$ cat src/rtl/gfx256_pkg.sv
// Shared types for the 256-bit orgfx fragment stage: FSM state encoding,
// texture colour-depth codes, and the colour/alpha helper functions.
package gfx256_pkg;

   typedef enum logic [2:0] {
      S_WAIT,
      S_DELAY1,
      S_DELAY2,
      S_TEX_READ,
      S_WRITE_PIXEL
   } frag_state_t;

   localparam logic [1:0] CD_8  = 2'b00;
   localparam logic [1:0] CD_16 = 2'b01;
   localparam logic [1:0] CD_32 = 2'b11;

   // Bits of a 32-bit colour word that are meaningful at a given depth.
   function automatic logic [31:0] depth_mask(input logic [1:0] cd);
      logic [31:0] m;
      case (cd)
         CD_8:    m = 32'h0000_00FF;
         CD_16:   m = 32'h0000_FFFF;
         default: m = 32'hFFFF_FFFF;
      endcase
      return m;
   endfunction

   // a*t/255 approximation, exact at both ends (0 and 255).
   function automatic logic [7:0] modulate_alpha(input logic [7:0] a, input logic [7:0] t);
      logic [15:0] p;
      p = 16'(a) * 16'(t) + 16'(a) + 16'(t);
      return 8'(p >> 8);
   endfunction

endpackage

$ cat src/rtl/gfx_calc_address.sv
// Maps a pixel coordinate to a memory line address plus the byte offset
// of that pixel inside the SW-bit line.
module gfx_calc_address
   import gfx256_pkg::*;
#(
   parameter int unsigned SW          = 256,
   parameter int unsigned point_width = 16,
   parameter int unsigned LW          = $clog2(SW/8)
) (
   input  logic [31:0]            i_base_address,
   input  logic [1:0]             i_color_depth,
   input  logic [point_width-1:0] i_x,
   input  logic [point_width-1:0] i_y,
   input  logic [point_width-1:0] i_width,
   output logic [31:0]            o_address,
   output logic [LW-1:0]          o_mb
);

   logic [31:0] w_pix;
   logic [31:0] w_off;
   logic [31:0] w_byte;

   always_comb begin
      w_pix = 32'(i_y) * 32'(i_width) + 32'(i_x);
      case (i_color_depth)
         CD_8:    w_off = w_pix;
         CD_16:   w_off = w_pix << 1;
         default: w_off = w_pix << 2;
      endcase
      w_byte    = i_base_address + w_off;
      o_address = {w_byte[31:LW], {LW{1'b0}}};
      o_mb      = w_byte[LW-1:0];
   end

endmodule

$ cat src/rtl/memory_to_color256.sv
// Extracts one little-endian texel from a memory line, starting at byte
// offset i_mb, masked down to the active colour depth.
module memory_to_color256
   import gfx256_pkg::*;
#(
   parameter int unsigned SW = 256,
   parameter int unsigned LW = $clog2(SW/8)
) (
   input  logic [1:0]    i_color_depth,
   input  logic [SW-1:0] i_mem,
   input  logic [LW-1:0] i_mb,
   output logic [31:0]   o_color
);

   logic [31:0] w_raw;

   always_comb begin
      w_raw = '0;
      for (int unsigned k = 0; k < 4; k++) begin
         w_raw[k*8 +: 8] = i_mem[{LW'(i_mb + LW'(k)), 3'b000} +: 8];
      end
      o_color = w_raw & depth_mask(i_color_depth);
   end

endmodule

$ cat src/rtl/gfx256_fragment.sv
// Fragment stage: optional texel fetch, colour-key rejection and texel-alpha
// modulation between the clip/z-check stage and the blender.
module gfx256_fragment
   import gfx256_pkg::*;
#(
   parameter int unsigned point_width = 16
) (
   input  logic                   clk_i,
   input  logic                   rst_i,
   input  logic                   texture_enable_i,
   input  logic                   colorkey_enable_i,
   input  logic [31:0]            colorkey_i,
   input  logic [1:0]             color_depth_i,
   input  logic [31:0]            tex0_base_i,
   input  logic [point_width-1:0] tex0_size_x_i,
   input  logic [point_width-1:0] tex0_size_y_i,
   input  logic [point_width-1:0] pixel_x_i,
   input  logic [point_width-1:0] pixel_y_i,
   input  logic [point_width-1:0] pixel_z_i,
   input  logic [point_width-1:0] u_i,
   input  logic [point_width-1:0] v_i,
   input  logic [7:0]             a_i,
   input  logic [31:0]            color_i,
   input  logic                   write_i,
   output logic                   ack_o,
   output logic                   tex_request_o,
   output logic [31:0]            tex_addr_o,
   output logic [31:0]            tex_sel_o,
   input  logic [255:0]           tex_data_i,
   input  logic                   tex_ack_i,
   output logic [point_width-1:0] pixel_x_o,
   output logic [point_width-1:0] pixel_y_o,
   output logic [point_width-1:0] pixel_z_o,
   output logic [31:0]            color_o,
   output logic [7:0]             a_o,
   output logic                   write_o,
   input  logic                   ack_i
);

   localparam int unsigned LW = 5;

   frag_state_t            r_state;
   logic [point_width-1:0] r_u, r_v;
   logic [point_width-1:0] r_tu, r_tv;
   logic [7:0]             r_a;
   logic [LW-1:0]          r_mb;

   logic [31:0]            w_addr;
   logic [LW-1:0]          w_mb;
   logic [31:0]            w_texel;
   logic [7:0]             w_talpha;
   logic                   w_key_hit;

   assign tex_sel_o = '1;

   gfx_calc_address #(
      .SW          (256),
      .point_width (point_width),
      .LW          (LW)
   ) u_calc (
      .i_base_address (tex0_base_i),
      .i_color_depth  (color_depth_i),
      .i_x            (r_tu),
      .i_y            (r_tv),
      .i_width        (tex0_size_x_i),
      .o_address      (w_addr),
      .o_mb           (w_mb)
   );

   memory_to_color256 #(
      .SW (256),
      .LW (LW)
   ) u_m2c (
      .i_color_depth (color_depth_i),
      .i_mem         (tex_data_i),
      .i_mb          (r_mb),
      .o_color       (w_texel)
   );

   always_comb begin
      w_talpha  = (color_depth_i == CD_32) ? w_texel[31:24] : 8'hFF;
      w_key_hit = colorkey_enable_i && (w_texel == (colorkey_i & depth_mask(color_depth_i)));
   end

   always_ff @(posedge clk_i or posedge rst_i) begin
      if (rst_i) begin
         r_state       <= S_WAIT;
         r_u           <= '0;
         r_v           <= '0;
         r_tu          <= '0;
         r_tv          <= '0;
         r_a           <= '0;
         r_mb          <= '0;
         ack_o         <= 1'b0;
         tex_request_o <= 1'b0;
         tex_addr_o    <= '0;
         pixel_x_o     <= '0;
         pixel_y_o     <= '0;
         pixel_z_o     <= '0;
         color_o       <= '0;
         a_o           <= '0;
         write_o       <= 1'b0;
      end else begin
         // ack_o is a single-cycle pulse; only the completing branches raise it.
         ack_o <= 1'b0;
         case (r_state)
            S_WAIT: begin
               if (write_i && !ack_o) begin
                  pixel_x_o <= pixel_x_i;
                  pixel_y_o <= pixel_y_i;
                  pixel_z_o <= pixel_z_i;
                  r_u       <= u_i;
                  r_v       <= v_i;
                  r_a       <= a_i;
                  if (texture_enable_i) begin
                     r_state <= S_DELAY1;
                  end else begin
                     color_o <= color_i;
                     a_o     <= a_i;
                     write_o <= 1'b1;
                     r_state <= S_WRITE_PIXEL;
                  end
               end
            end
            S_DELAY1: begin
               r_tu    <= (r_u >= tex0_size_x_i) ? tex0_size_x_i - point_width'(1) : r_u;
               r_tv    <= (r_v >= tex0_size_y_i) ? tex0_size_y_i - point_width'(1) : r_v;
               r_state <= S_DELAY2;
            end
            S_DELAY2: begin
               tex_addr_o    <= w_addr;
               r_mb          <= w_mb;
               tex_request_o <= 1'b1;
               r_state       <= S_TEX_READ;
            end
            S_TEX_READ: begin
               if (tex_ack_i) begin
                  tex_request_o <= 1'b0;
                  if (w_key_hit) begin
                     ack_o   <= 1'b1;
                     r_state <= S_WAIT;
                  end else begin
                     color_o <= w_texel;
                     a_o     <= modulate_alpha(r_a, w_talpha);
                     write_o <= 1'b1;
                     r_state <= S_WRITE_PIXEL;
                  end
               end
            end
            S_WRITE_PIXEL: begin
               if (ack_i) begin
                  write_o <= 1'b0;
                  ack_o   <= 1'b1;
                  r_state <= S_WAIT;
               end
            end
            default: r_state <= S_WAIT;
         endcase
      end
   end

endmodule

$ cat config.mk
export PLATFORM = asap7
export DESIGN_NAME = gfx256_fragment
export DESIGN_NICKNAME = d
export VERILOG_FILES = /design/src/rtl/gfx256_pkg.sv /design/src/rtl/gfx_calc_address.sv /design/src/rtl/memory_to_color256.sv /design/src/rtl/gfx256_fragment.sv
export SDC_FILE = /design/constraint.sdc
export NUM_CORES = 2
export LEC_CHECK = 0
export BUFFER_PORTS_ARGS = -buffer_cell BUFx3_ASAP7_75t_R
export CORE_UTILIZATION = 59
export CORNER = WC
export DETAILED_ROUTE_END_ITERATION = 7
export GPL_ROUTABILITY_DRIVEN = 1
export PLACE_DENSITY = 0.82
export SYNTH_ARGS = -nofsm -noshare
export SYNTH_HDL_FRONTEND = slang
export SYNTH_SLANG_ARGS = --single-unit
$ cat constraint.sdc
# times in ps, capacitances in fF
create_clock -name clk_i -period 2580 [get_ports clk_i]
set_input_delay 516 -clock clk_i [delete_from_list [all_inputs] [get_ports clk_i]]
set_output_delay 516 -clock clk_i [all_outputs]
set_load 2 [all_outputs]
$ cat asap7_excerpts/config.mk
# From asap7/config.mk (excerpt)
# The design's config.mk overrides what is set with ?=.
export DONT_USE_CELLS          = *x1p*_ASAP7* *xp*_ASAP7*
export DONT_USE_CELLS          += SDF* ICG*
export IO_PLACER_H             ?= M4
export IO_PLACER_V             ?= M5
export MIN_ROUTING_LAYER       ?= M2
export MIN_CLK_ROUTING_LAYER   ?= M4
export MAX_ROUTING_LAYER       ?= M7
$ cat asap7_excerpts/tech.lef
# From asap7/lef/asap7_tech_1x_201209.lef (excerpt)
LAYER M2
  TYPE ROUTING ;
  DIRECTION HORIZONTAL ;
  WIDTH 0.018 ;
  PITCH 0.045 0.036 ;
END M2
LAYER M3
  TYPE ROUTING ;
  DIRECTION VERTICAL ;
  PITCH 0.036 ;
  WIDTH 0.018 ;
END M3
LAYER M4
  TYPE ROUTING ;
  DIRECTION HORIZONTAL ;
  PITCH 0.048 ;
  WIDTH 0.024 ;
END M4
LAYER M5
  TYPE ROUTING ;
  DIRECTION VERTICAL ;
  PITCH 0.048 ;
  WIDTH 0.024 ;
END M5
LAYER M6
  TYPE ROUTING ;
  DIRECTION HORIZONTAL ;
  PITCH 0.064 ;
  WIDTH 0.032 ;
END M6
LAYER M7
  TYPE ROUTING ;
  DIRECTION VERTICAL ;
  PITCH 0.064 ;
  WIDTH 0.032 ;
  TYPE ROUTING ;
  DIRECTION VERTICAL ;
END M7
# From asap7/lef/asap7sc7p5t_28_R_1x_220121a.lef (excerpt)
SITE asap7sc7p5t
  CLASS CORE ;
  SIZE 0.054 BY 0.270 ;
END asap7sc7p5t
$ cat asap7_excerpts/setRC.tcl
# From asap7/setRC.tcl (excerpt)
# Resistance in kohm and capacitance in fF, per um of wire. Final timing uses extracted values instead.
set_layer_rc -layer M2 -resistance 4.62311E-02 -capacitance 1.84542E-01
set_layer_rc -layer M3 -resistance 3.63251E-02 -capacitance 1.53955E-01
set_layer_rc -layer M4 -resistance 2.03083E-02 -capacitance 1.89434E-01
set_layer_rc -layer M5 -resistance 1.93005E-02 -capacitance 1.71593E-01
set_layer_rc -layer M6 -resistance 1.18619E-02 -capacitance 1.76146E-01
set_layer_rc -layer M7 -resistance 1.25311E-02 -capacitance 1.47030E-01
set_wire_rc -signal -resistance 3.23151E-02 -capacitance 1.73323E-01
set_wire_rc -clock -resistance 5.13971E-02 -capacitance 1.44549E-01
$ cat asap7_excerpts/cells.lib
/* An excerpt, not the whole library; the values are those that the flow read. It holds, for a
   selection of cell families, the type with the most total area after synthesis. It also covers
   part of the worst setup path after layout. Delay tables are given for some arcs of that path, cut
   to the rows and columns near its slews and loads. Where several tables fit an arc's edges, the
   slowest sets its delay; tables that set no delay on this path are left out. Units and nominal
   conditions, the same in each file, are given once. Everything else is left out. */
/* asap7/lib/NLDM/asap7sc7p5t_AO_RVT_SS_nldm_211120.lib.gz */
library (asap7sc7p5t_AO_RVT_SS_nldm_211120) {
  delay_model : table_lookup;
  capacitive_load_unit (1,ff);
  leakage_power_unit : "1pW";
  time_unit : "1ps";
  voltage_unit : "1V";
  nom_temperature : 100;
  nom_voltage : 0.63;
  operating_conditions (PVT_0P63V_100C) {
    process : 1;
    temperature : 100;
    voltage : 0.63;
  }
  lu_table_template (delay_template_7x7_x1) {
    variable_1 : input_net_transition;
    variable_2 : total_output_net_capacitance;
  }
  cell (AO21x1_ASAP7_75t_R) {
    area : 0.08748;
    pin (Y) {
      direction : output;
      function : "(A1 * A2) + (B)";
      timing () {
        related_pin : "A1";
        timing_sense : positive_unate;
        timing_type : combinational;
        cell_rise (delay_template_7x7_x1) {
          index_1 ("20, 40, 80, 160");
          index_2 ("0.72, 1.44, 2.88, 5.76");
          values ( \
            "28.2136, 33.4025, 43.0214, 61.6233", \
            "32.5675, 37.8214, 47.4855, 66.1337", \
            "39.0299, 44.3527, 54.1674, 73.0159", \
            "48.1095, 53.6806, 63.6344, 82.4647" \
          );
        }
      }
    }
    pin (A1) {
      direction : input;
      capacitance : 0.514506;
      rise_capacitance : 0.514506;
      fall_capacitance : 0.50706;
    }
    pin (A2) {
      direction : input;
      capacitance : 0.528252;
      rise_capacitance : 0.528014;
      fall_capacitance : 0.528252;
    }
    pin (B) {
      direction : input;
      capacitance : 0.529141;
      rise_capacitance : 0.525341;
      fall_capacitance : 0.529141;
    }
  }
}
/* asap7/lib/NLDM/asap7sc7p5t_INVBUF_RVT_SS_nldm_220122.lib.gz */
library (asap7sc7p5t_INVBUF_RVT_SS_nldm_211120) {
  lu_table_template (delay_template_7x7_x1) {
    variable_1 : input_net_transition;
    variable_2 : total_output_net_capacitance;
  }
  cell (INVx1_ASAP7_75t_R) {
    area : 0.04374;
    pin (Y) {
      direction : output;
      function : "!A";
      timing () {
        related_pin : "A";
        timing_sense : negative_unate;
        timing_type : combinational;
        cell_rise (delay_template_7x7_x1) {
          index_1 ("20, 40, 80, 160");
          index_2 ("1.44, 2.88");
          values ( \
            "20.0288, 29.3156", \
            "26.8262, 36.9058", \
            "36.0015, 49.924", \
            "47.861, 67.3146" \
          );
        }
      }
    }
    pin (A) {
      direction : input;
      capacitance : 0.578766;
      rise_capacitance : 0.578766;
      fall_capacitance : 0.578112;
    }
  }
}
/* asap7/lib/NLDM/asap7sc7p5t_OA_RVT_SS_nldm_211120.lib.gz */
library (asap7sc7p5t_OA_RVT_SS_nldm_211120) {
  lu_table_template (delay_template_7x7_x1) {
    variable_1 : input_net_transition;
    variable_2 : total_output_net_capacitance;
  }
  cell (OA211x2_ASAP7_75t_R) {
    area : 0.11664;
    leakage_power () {
      value : 2244.72;
    }
    pin (Y) {
      direction : output;
      function : "(A1 * B * C) + (A2 * B * C)";
    }
    pin (A1) {
      direction : input;
      capacitance : 0.452518;
      rise_capacitance : 0.450054;
      fall_capacitance : 0.452518;
    }
    pin (A2) {
      direction : input;
      capacitance : 0.481403;
      rise_capacitance : 0.481403;
      fall_capacitance : 0.480953;
    }
    pin (B) {
      direction : input;
      capacitance : 0.364942;
      rise_capacitance : 0.364942;
      fall_capacitance : 0.359935;
    }
    pin (C) {
      direction : input;
      capacitance : 0.375156;
      rise_capacitance : 0.375156;
      fall_capacitance : 0.368269;
    }
  }
  cell (OA221x2_ASAP7_75t_R) {
    area : 0.23328;
    pin (Y) {
      direction : output;
      function : "(A1 * B1 * C) + (A1 * B2 * C) + (A2 * B1 * C) + (A2 * B2 * C)";
      timing () {
        related_pin : "B2";
        timing_sense : positive_unate;
        timing_type : combinational;
        when : "(A1 * !A2 * !B1 * C)";
        cell_fall (delay_template_7x7_x1) {
          index_1 ("20, 40, 80");
          index_2 ("1.44, 2.88");
          values ( \
            "52.5053, 58.557", \
            "58.6202, 64.6687", \
            "70.9103, 77.0008" \
          );
        }
      }
    }
    pin (A1) {
      direction : input;
      capacitance : 0.803396;
      rise_capacitance : 0.803396;
      fall_capacitance : 0.794871;
    }
    pin (A2) {
      direction : input;
      capacitance : 0.862698;
      rise_capacitance : 0.862698;
      fall_capacitance : 0.849471;
    }
    pin (B1) {
      direction : input;
      capacitance : 0.78509;
      rise_capacitance : 0.78509;
      fall_capacitance : 0.778616;
    }
    pin (B2) {
      direction : input;
      capacitance : 0.84716;
      rise_capacitance : 0.84716;
      fall_capacitance : 0.835798;
    }
    pin (C) {
      direction : input;
      capacitance : 0.839372;
      rise_capacitance : 0.839372;
      fall_capacitance : 0.839136;
    }
  }
}
/* asap7/lib/NLDM/asap7sc7p5t_SEQ_RVT_SS_nldm_220123.lib */
library (asap7sc7p5t_SEQ_RVT_SS_nldm_220123) {
  cell (DFFASRHQNx1_ASAP7_75t_R) {
    area : 0.37908;
    leakage_power () {
      value : 4004.39;
    }
    pin (QN) {
      direction : output;
      function : "IQN";
    }
    pin (CLK) {
      direction : input;
      capacitance : 0.433982;
      rise_capacitance : 0.433982;
      fall_capacitance : 0.433396;
    }
    pin (D) {
      direction : input;
      capacitance : 0.527811;
      rise_capacitance : 0.527811;
      fall_capacitance : 0.521693;
    }
    pin (RESETN) {
      direction : input;
      capacitance : 0.704025;
      rise_capacitance : 0.704025;
      fall_capacitance : 0.701066;
    }
    pin (SETN) {
      direction : input;
      capacitance : 1.02641;
      rise_capacitance : 1.02641;
      fall_capacitance : 1.0259;
    }
    ff (IQN,IQNN) {
      clear : "!SETN";
      clocked_on : "CLK";
      next_state : "!D";
      preset : "!RESETN";
    }
  }
}
/* asap7/lib/NLDM/asap7sc7p5t_SIMPLE_RVT_SS_nldm_211120.lib.gz */
library (asap7sc7p5t_SIMPLE_RVT_SS_nldm_211120) {
  lu_table_template (delay_template_7x7_x1) {
    variable_1 : input_net_transition;
    variable_2 : total_output_net_capacitance;
  }
  cell (AND2x2_ASAP7_75t_R) {
    area : 0.08748;
    leakage_power () {
      value : 2258.46;
    }
    pin (Y) {
      direction : output;
      function : "(A * B)";
    }
    pin (A) {
      direction : input;
      capacitance : 0.447496;
      rise_capacitance : 0.447496;
      fall_capacitance : 0.437154;
    }
    pin (B) {
      direction : input;
      capacitance : 0.490388;
      rise_capacitance : 0.489888;
      fall_capacitance : 0.490388;
    }
  }
  cell (AND3x1_ASAP7_75t_R) {
    area : 0.08748;
    pin (Y) {
      direction : output;
      function : "(A * B * C)";
      timing () {
        related_pin : "A";
        timing_sense : positive_unate;
        timing_type : combinational;
        cell_rise (delay_template_7x7_x1) {
          index_1 ("160, 320");
          index_2 ("1.44, 2.88, 5.76");
          values ( \
            "70.3738, 81.1003, 100.238", \
            "89.9313, 100.73, 120.083" \
          );
        }
      }
    }
    pin (A) {
      direction : input;
      capacitance : 0.548668;
      rise_capacitance : 0.547046;
      fall_capacitance : 0.548668;
    }
    pin (B) {
      direction : input;
      capacitance : 0.511133;
      rise_capacitance : 0.511133;
      fall_capacitance : 0.501984;
    }
    pin (C) {
      direction : input;
      capacitance : 0.510343;
      rise_capacitance : 0.510343;
      fall_capacitance : 0.499426;
    }
  }
  cell (FAx1_ASAP7_75t_R) {
    area : 0.20412;
    leakage_power () {
      value : 2874.07;
    }
    pin (CON) {
      direction : output;
      function : "(!A * !B) + (!A * !CI) + (!B * !CI)";
    }
    pin (SN) {
      direction : output;
      function : "(A * B * !CI) + (A * !B * CI) + (!A * B * CI) + (!A * !B * !CI)";
      timing () {
        related_pin : "CI";
        timing_sense : positive_unate;
        timing_type : combinational;
        when : "(A * !B)";
        cell_rise (delay_template_7x7_x1) {
          index_1 ("10, 20, 40");
          index_2 ("2.88, 5.76");
          values ( \
            "111.672, 190.544", \
            "114.693, 193.98", \
            "121.712, 200.297" \
          );
        }
      }
    }
    pin (A) {
      direction : input;
      capacitance : 1.68142;
      rise_capacitance : 1.68142;
      fall_capacitance : 1.67812;
    }
    pin (B) {
      direction : input;
      capacitance : 1.83977;
      rise_capacitance : 1.83875;
      fall_capacitance : 1.83977;
    }
    pin (CI) {
      direction : input;
      capacitance : 1.3961;
      rise_capacitance : 1.3915;
      fall_capacitance : 1.3961;
    }
  }
  cell (NAND2x1_ASAP7_75t_R) {
    area : 0.08748;
    leakage_power () {
      value : 1019.9;
    }
    pin (Y) {
      direction : output;
      function : "(!A) + (!B)";
    }
    pin (A) {
      direction : input;
      capacitance : 0.924899;
      rise_capacitance : 0.924899;
      fall_capacitance : 0.89242;
    }
    pin (B) {
      direction : input;
      capacitance : 0.924444;
      rise_capacitance : 0.924352;
      fall_capacitance : 0.924444;
    }
  }
  cell (OR3x1_ASAP7_75t_R) {
    area : 0.08748;
    pin (Y) {
      direction : output;
      function : "(A) + (B) + (C)";
      timing () {
        related_pin : "A";
        timing_sense : positive_unate;
        timing_type : combinational;
        cell_fall (delay_template_7x7_x1) {
          index_1 ("40, 80");
          index_2 ("0.72, 1.44");
          values ( \
            "48.7704, 54.2611", \
            "58.1873, 64.1409" \
          );
        }
      }
    }
    pin (A) {
      direction : input;
      capacitance : 0.549179;
      rise_capacitance : 0.549179;
      fall_capacitance : 0.548439;
    }
    pin (B) {
      direction : input;
      capacitance : 0.510903;
      rise_capacitance : 0.504309;
      fall_capacitance : 0.510903;
    }
    pin (C) {
      direction : input;
      capacitance : 0.511424;
      rise_capacitance : 0.50249;
      fall_capacitance : 0.511424;
    }
  }
}
The excerpt's cells in the synthesized netlist
{"cell_type": "DFFASRHQNx1", "n": 198, "area_um2": 75.058}
{"cell_type": "FAx1", "n": 258, "area_um2": 52.663}
{"cell_type": "OA211x2", "n": 387, "area_um2": 45.140}
{"cell_type": "NAND2x1", "n": 470, "area_um2": 41.116}
{"cell_type": "AND2x2", "n": 410, "area_um2": 35.867}
{"cell_type": "AO21x1", "n": 390, "area_um2": 34.117}
{"cell_type": "INVx1", "n": 695, "area_um2": 30.399}
{"cell_type": "OR3x1", "n": 189, "area_um2": 16.534}
{"cell_type": "AND3x1", "n": 95, "area_um2": 8.311}
{"cell_type": "OA221x2", "n": 1, "area_um2": 0.233}
{"cell_type": "other types (45)", "n": 1486, "area_um2": 166.285}
{"cell_type": "total", "n": 4579, "area_um2": 505.722}

Worst setup path after layout, arc by arc
Loads are pin plus wire capacitance. Wire resistance can move a delay away from a plain table lookup.
{"block": "layout_launch", "kind": "in2reg", "input_arrival_ps": 516.0}
{"cell_type": "BUFx3", "arc": "A to Y", "edges": "rise to rise", "wire_delay_in_ps": 0.1, "input_transition_ps": 0.2, "fanout": 21, "output_load_fF": 19.11, "cell_delay_ps": 53.8, "out_arrival_ps": 569.9}
{"cell_type": "AND2x2", "arc": "B to Y", "edges": "rise to rise", "wire_delay_in_ps": 11.9, "input_transition_ps": 110.3, "fanout": 1, "output_load_fF": 1.95, "cell_delay_ps": 55.2, "out_arrival_ps": 637.0}
{"cell_type": "FAx1", "arc": "B to SN", "edges": "rise to rise", "wire_delay_in_ps": 0.1, "input_transition_ps": 27.7, "fanout": 4, "output_load_fF": 2.96, "cell_delay_ps": 118.7, "out_arrival_ps": 755.9}
{"cell_type": "XNOR2x2", "arc": "A to Y", "edges": "rise to fall", "wire_delay_in_ps": 0.3, "input_transition_ps": 151.6, "fanout": 2, "output_load_fF": 1.69, "cell_delay_ps": 83.4, "out_arrival_ps": 839.5}
{"cell_type": "OR2x2", "arc": "A to Y", "edges": "fall to fall", "wire_delay_in_ps": 0.1, "input_transition_ps": 23.2, "fanout": 1, "output_load_fF": 2.25, "cell_delay_ps": 43.1, "out_arrival_ps": 882.7}
{"cell_type": "FAx1", "arc": "B to SN", "edges": "fall to rise", "wire_delay_in_ps": 0.2, "input_transition_ps": 22.0, "fanout": 8, "output_load_fF": 6.19, "cell_delay_ps": 204.3, "out_arrival_ps": 1087.2}
{"cell_type": "AND3x1", "arc": "A to Y", "edges": "rise to rise", "wire_delay_in_ps": 0.6, "input_transition_ps": 293.2, "fanout": 1, "output_load_fF": 1.57, "cell_delay_ps": 87.6, "out_arrival_ps": 1175.4}
{"cell_type": "FAx1", "arc": "CI to SN", "edges": "rise to rise", "wire_delay_in_ps": 0.1, "input_transition_ps": 37.7, "fanout": 8, "output_load_fF": 5.06, "cell_delay_ps": 179.3, "out_arrival_ps": 1354.8}
{"cell_type": "INVx1", "arc": "A to Y", "edges": "rise to fall", "wire_delay_in_ps": 0.4, "input_transition_ps": 243.7, "fanout": 2, "output_load_fF": 1.34, "cell_delay_ps": 50.2, "out_arrival_ps": 1405.5}
{"cell_type": "OR3x1", "arc": "A to Y", "edges": "fall to fall", "wire_delay_in_ps": 0.1, "input_transition_ps": 59.6, "fanout": 1, "output_load_fF": 0.73, "cell_delay_ps": 53.4, "out_arrival_ps": 1459.0}
{"cell_type": "OR4x1", "arc": "D to Y", "edges": "fall to fall", "wire_delay_in_ps": 0.1, "input_transition_ps": 19.6, "fanout": 3, "output_load_fF": 2.13, "cell_delay_ps": 70.7, "out_arrival_ps": 1529.8}
{"cell_type": "AND3x1", "arc": "A to Y", "edges": "fall to fall", "wire_delay_in_ps": 0.2, "input_transition_ps": 37.7, "fanout": 1, "output_load_fF": 1.05, "cell_delay_ps": 32.7, "out_arrival_ps": 1562.7}
{"cell_type": "(+6 left out)"}
{"cell_type": "FAx1", "arc": "B to CON", "edges": "rise to fall", "wire_delay_in_ps": 0.1, "input_transition_ps": 23.0, "fanout": 2, "output_load_fF": 1.93, "cell_delay_ps": 39.1, "out_arrival_ps": 1876.7}
{"cell_type": "INVx1", "arc": "A to Y", "edges": "fall to rise", "wire_delay_in_ps": 0.2, "input_transition_ps": 54.6, "fanout": 1, "output_load_fF": 1.88, "cell_delay_ps": 33.6, "out_arrival_ps": 1910.5}
{"cell_type": "FAx1", "arc": "B to CON", "edges": "rise to fall", "wire_delay_in_ps": 0.1, "input_transition_ps": 41.4, "fanout": 2, "output_load_fF": 1.95, "cell_delay_ps": 45.6, "out_arrival_ps": 1956.1}
{"cell_type": "MAJx2", "arc": "B to Y", "edges": "fall to fall", "wire_delay_in_ps": 0.2, "input_transition_ps": 57.1, "fanout": 2, "output_load_fF": 1.58, "cell_delay_ps": 58.7, "out_arrival_ps": 2015.0}
{"cell_type": "OA221x2", "arc": "B2 to Y", "edges": "fall to fall", "wire_delay_in_ps": 0.2, "input_transition_ps": 21.3, "fanout": 1, "output_load_fF": 1.12, "cell_delay_ps": 51.5, "out_arrival_ps": 2066.7}
{"cell_type": "OAI21x1", "arc": "A2 to Y", "edges": "fall to rise", "wire_delay_in_ps": 0.1, "input_transition_ps": 19.9, "fanout": 2, "output_load_fF": 2.21, "cell_delay_ps": 28.4, "out_arrival_ps": 2095.2}
{"cell_type": "AOI21x1", "arc": "A1 to Y", "edges": "rise to fall", "wire_delay_in_ps": 0.2, "input_transition_ps": 43.5, "fanout": 2, "output_load_fF": 1.97, "cell_delay_ps": 28.8, "out_arrival_ps": 2124.2}
{"cell_type": "OAI21x1", "arc": "A1 to Y", "edges": "fall to rise", "wire_delay_in_ps": 0.1, "input_transition_ps": 32.4, "fanout": 3, "output_load_fF": 2.25, "cell_delay_ps": 33.2, "out_arrival_ps": 2157.6}
{"cell_type": "AO21x1", "arc": "A1 to Y", "edges": "rise to rise", "wire_delay_in_ps": 0.1, "input_transition_ps": 46.0, "fanout": 3, "output_load_fF": 2.26, "cell_delay_ps": 44.2, "out_arrival_ps": 2201.9}
{"cell_type": "AO21x1", "arc": "A1 to Y", "edges": "rise to rise", "wire_delay_in_ps": 0.2, "input_transition_ps": 39.7, "fanout": 3, "output_load_fF": 3.93, "cell_delay_ps": 53.9, "out_arrival_ps": 2256.1}
{"cell_type": "OR3x1", "arc": "A to Y", "edges": "rise to rise", "wire_delay_in_ps": 0.5, "input_transition_ps": 64.0, "fanout": 1, "output_load_fF": 0.55, "cell_delay_ps": 33.1, "out_arrival_ps": 2289.6}
{"cell_type": "AND4x2", "arc": "C to Y", "edges": "rise to rise", "wire_delay_in_ps": 0.0, "input_transition_ps": 14.3, "fanout": 1, "output_load_fF": 0.57, "cell_delay_ps": 49.2, "out_arrival_ps": 2338.8}
{"block": "layout_capture", "t_arrival_ps": 2338.9, "required_time_ps": 2660.0, "path_slack_ps": 321.1}

==> flow_summary_export.csv <==
group,metric,value,unit
run_status,outcome,"finished with violations",
yosys,synthFlopType,"DFFASRHQNx1",
yosys,synth_area_leaders,"DFFASRHQNx1 (15%), FAx1 (10%), OA211x2 (8.9%), NAND2x1 (8.1%), AND2x2 (7.1%)",
run_status,violations,"max-slew violations",
critical_path,crit_path_start_kind,"input pin",
yosys,ys_ff_latch,198,
clocking,postCtsResizedCells,0,
critical_path,worstSetupPathType,"input pin to register",
critical_path,cp_max_fo,21,
critical_path,slowest_stage,"FAx1",
yosys,synth_top_area_cell,"DFFASRHQNx1",
clocking,cts_buffers,17,
clocking,clk_pin_slew,23,ps
drt,route.vias.total,43400,
floorplanning,dieArea,978.3,sq um
sta,finalCritPeriodShare,0.8755,
grt,grt_start_max_net_pins,115,
run,maxCapViolCount,0,
place,io_buffers,598,
clocking,post-cts-setup-buffers,0,
clocking,cts_tree,"built",
clocking,cts_hold_buf,0,
drt,wl_per_cell,2.665,microns
floorplanning,start_util,0.5937,
layout,diodes,0,
drt,drt_iter0_markers,1152,
yosys,synth_top_area_share,0.1484,
sta,fmax,0.4427,GHz
sta,tightest_slew,327.7,ps
yosys,synth.yosys.seq_area_share,0.1484,
clocking,clk_latency,124,ps
floorplanning,rows,108,
critical_path,cp.required,2660,ps
yosys,yosysWarnings,1,
clocking,cts_buffer_depth,2,
place,gp_congestion,0.6413,
yosys,synth_cells,4579,
layout,register_area,75.06,sq um
drt,drc,0,
sta,period_needed,2259,ps
layout,final.fill_count,4673,
critical_path,crit_top_cell,"FAx1",
yosys,syn_area,505.7,sq um
clocking,cts-root-buf,"BUFx8",
sta,grt_setup_unrepaired,"no",
grt,grt_pass1_vias,38520,
drt,drt-total-wl,14400,microns
floorplanning,core_area,851.9,sq um
sta,hold_viol,0,
yosys,syn_avg_cell_area,0.1104,sq um
hold_path,min-delay-path-class,"register to register",
floorplanning,io_pins,636,
layout,layout_commonest_cell,"INVx1",
sta,skew,11.62,ps
layout,final_net_count,5857,
critical_path,worstRegToRegCells,30,
critical_path,max_stage_delay,204,ps
layout,multi_input_area,372.3,sq um
yosys,synth_cell_types,55,
grt,grt.overflow.total,0,
drt,dr.pass1.iters,5,
clocking,cts.sinks,198,
sta,setup_viol,0,
floorplanning,die_h,31.28,microns
critical_path,cp.arrival,2339,ps
place,dp_hpwl,11270,microns
critical_path,worst_setup_path_end_kind,"register",
layout,layout_common_cells,"INVx1 (692), BUFx3 (605), NAND2x1 (470)",
critical_path,path_delay_family,"adder cells",
critical_path,critPathBufInv,3,
critical_path,cp_num_cells,30,
sta,final_max_slew_viol_count,19,
grt,grt_usage,0.1721,
yosys,synthArstFlopShare,1.000,
grt,grt_pass1_wl,21130,microns
clocking,h-tree-depth,4,
drt,postRouteAntennaNets,0,
drt,viasPerCell,8.034,
floorplanning,fp.dieW,31.28,microns
layout,area_growth,11.10,%
sta,slew_headroom,-0.02411,
layout,final_layout_size_suffix_gt1_frac,0.4190,
sta,setup_tns,0,ps
hold_path,whs_path_depth,1,
==> path summary, 6_finish.rpt <==
| kind | start | to | slack [ps] |
|---|---|---|---|
| setup / recovery | tex0_size_x_i[3] | tex_addr_o[30]$_DFFE_PP0P_ | 321 |
| hold / removal | tex_request_o$_DFFE_PP0P_ | tex_request_o$_DFFE_PP0P_ | 83 |
| setup reg to reg | r_tv[2]$_DFFE_PP0P_ | tex_addr_o[30]$_DFFE_PP0P_ | 540 |
| hold reg to reg | tex_request_o$_DFFE_PP0P_ | tex_request_o$_DFFE_PP0P_ | 83 |
| max in group asynchronous | rst_i | r_tv[8]$_DFFE_PP0P_ | 1614 |
| min in group asynchronous | rst_i | pixel_y_o[15]$_DFFE_PP0P_ | 425 |
==> metrics by stage <==
step                      setup slack [ps]  instance area (sq um)  hold WS (ps)  cells    util
after floorplan                      391.4                  515.9         79.05   4812       -
after global placement               250.7                  553.0         83.71   5370  0.6492
after detailed placement             234.0                  553.0         84.06   5370  0.6492
after CTS                            347.9                  561.9         83.84   5402  0.6595
after global routing                 264.1                  561.9         85.94   5402  0.6595
final                                321.1                  561.9         82.81   5402  0.6595
==> flip-flops by register name (all words and copies together) (netlist names), 3 cells and up <==
register / flops
r_state: 3
r_tu: 16
r_tv: 16
r_v: 16
tex_addr_o: 27
r_a: 8
pixel_z_o: 16
a_o: 8
r_u: 16
color_o: 32
r_mb: 5
pixel_x_o: 16
pixel_y_o: 16
==> worst register-to-register path, delay by kind of cell (launching register included) <==
| kind | cells | stage delay [ps] |
|---|---|---|
| XOR/XNOR | 2 | 132 |
| flip-flops | 1 | 114 |
| AO/OA/AOI/OAI | 8 | 331 |
| AND/OR/NAND/NOR | 8 | 440 |
| adder cells (fa/ha/maj) | 9 | 783 |
| buffers and inverters | 3 | 208 |
==> synth_stat cells (all sizes together) (177+ instances only) <==
library cell / count
INV: 699
OR3: 189
BUF: 360
AND2: 410
OA211: 387
FA: 258
AO21: 394
OA21: 188
NOR2: 177
NAND2: 470
DFFASRHQN: 198
XNOR2: 182
==> layout make-up <==
class                      count  area share
clock inverter                15    0.006254
multi-input combinational   3320      0.6626
sequential                   198      0.1336
tap                          271     0.01406
tie                          235     0.01829
clock buffer                  17    0.009446
inverter                     699     0.05504
timing repair buffer         647      0.1007
==> logic make-up after synthesis <==
kind of cell | Yosys count | synth area share
AND/OR/NAND/NOR | 1499 | 0.2628
AO/OA/AOI/OAI | 1226 | 0.2665
buffers and inverters | 1059 | 0.1153
adder cells (fa/ha/maj) | 333 | 0.1236
XOR/XNOR | 262 | 0.08326
flip-flops | 198 | 0.1484
other | 2 | 0.0001730
==> routing by layer <==
| layer | vias up | track usage | wire length, microns | part of all wire |
|---|---|---|---|---|
| M1 | 15370 | - | - | - |
| M2 | 23400 | 0.3631 | 4071 | 0.28 |
| M3 | 4017 | 0.3609 | 7138 | 0.50 |
| M4 | 574 | 0.06791 | 2459 | 0.17 |
| M5 | 29 | 0.04849 | 706 | 0.049 |
| M6 | 12 | 0 | 16 | 0.0011 |
| M7 | - | 0 | 4 | 0.00028 |
Power is not shown: default switching activity piles up to over one toggle a cycle in this logic, so the estimate is an artifact.
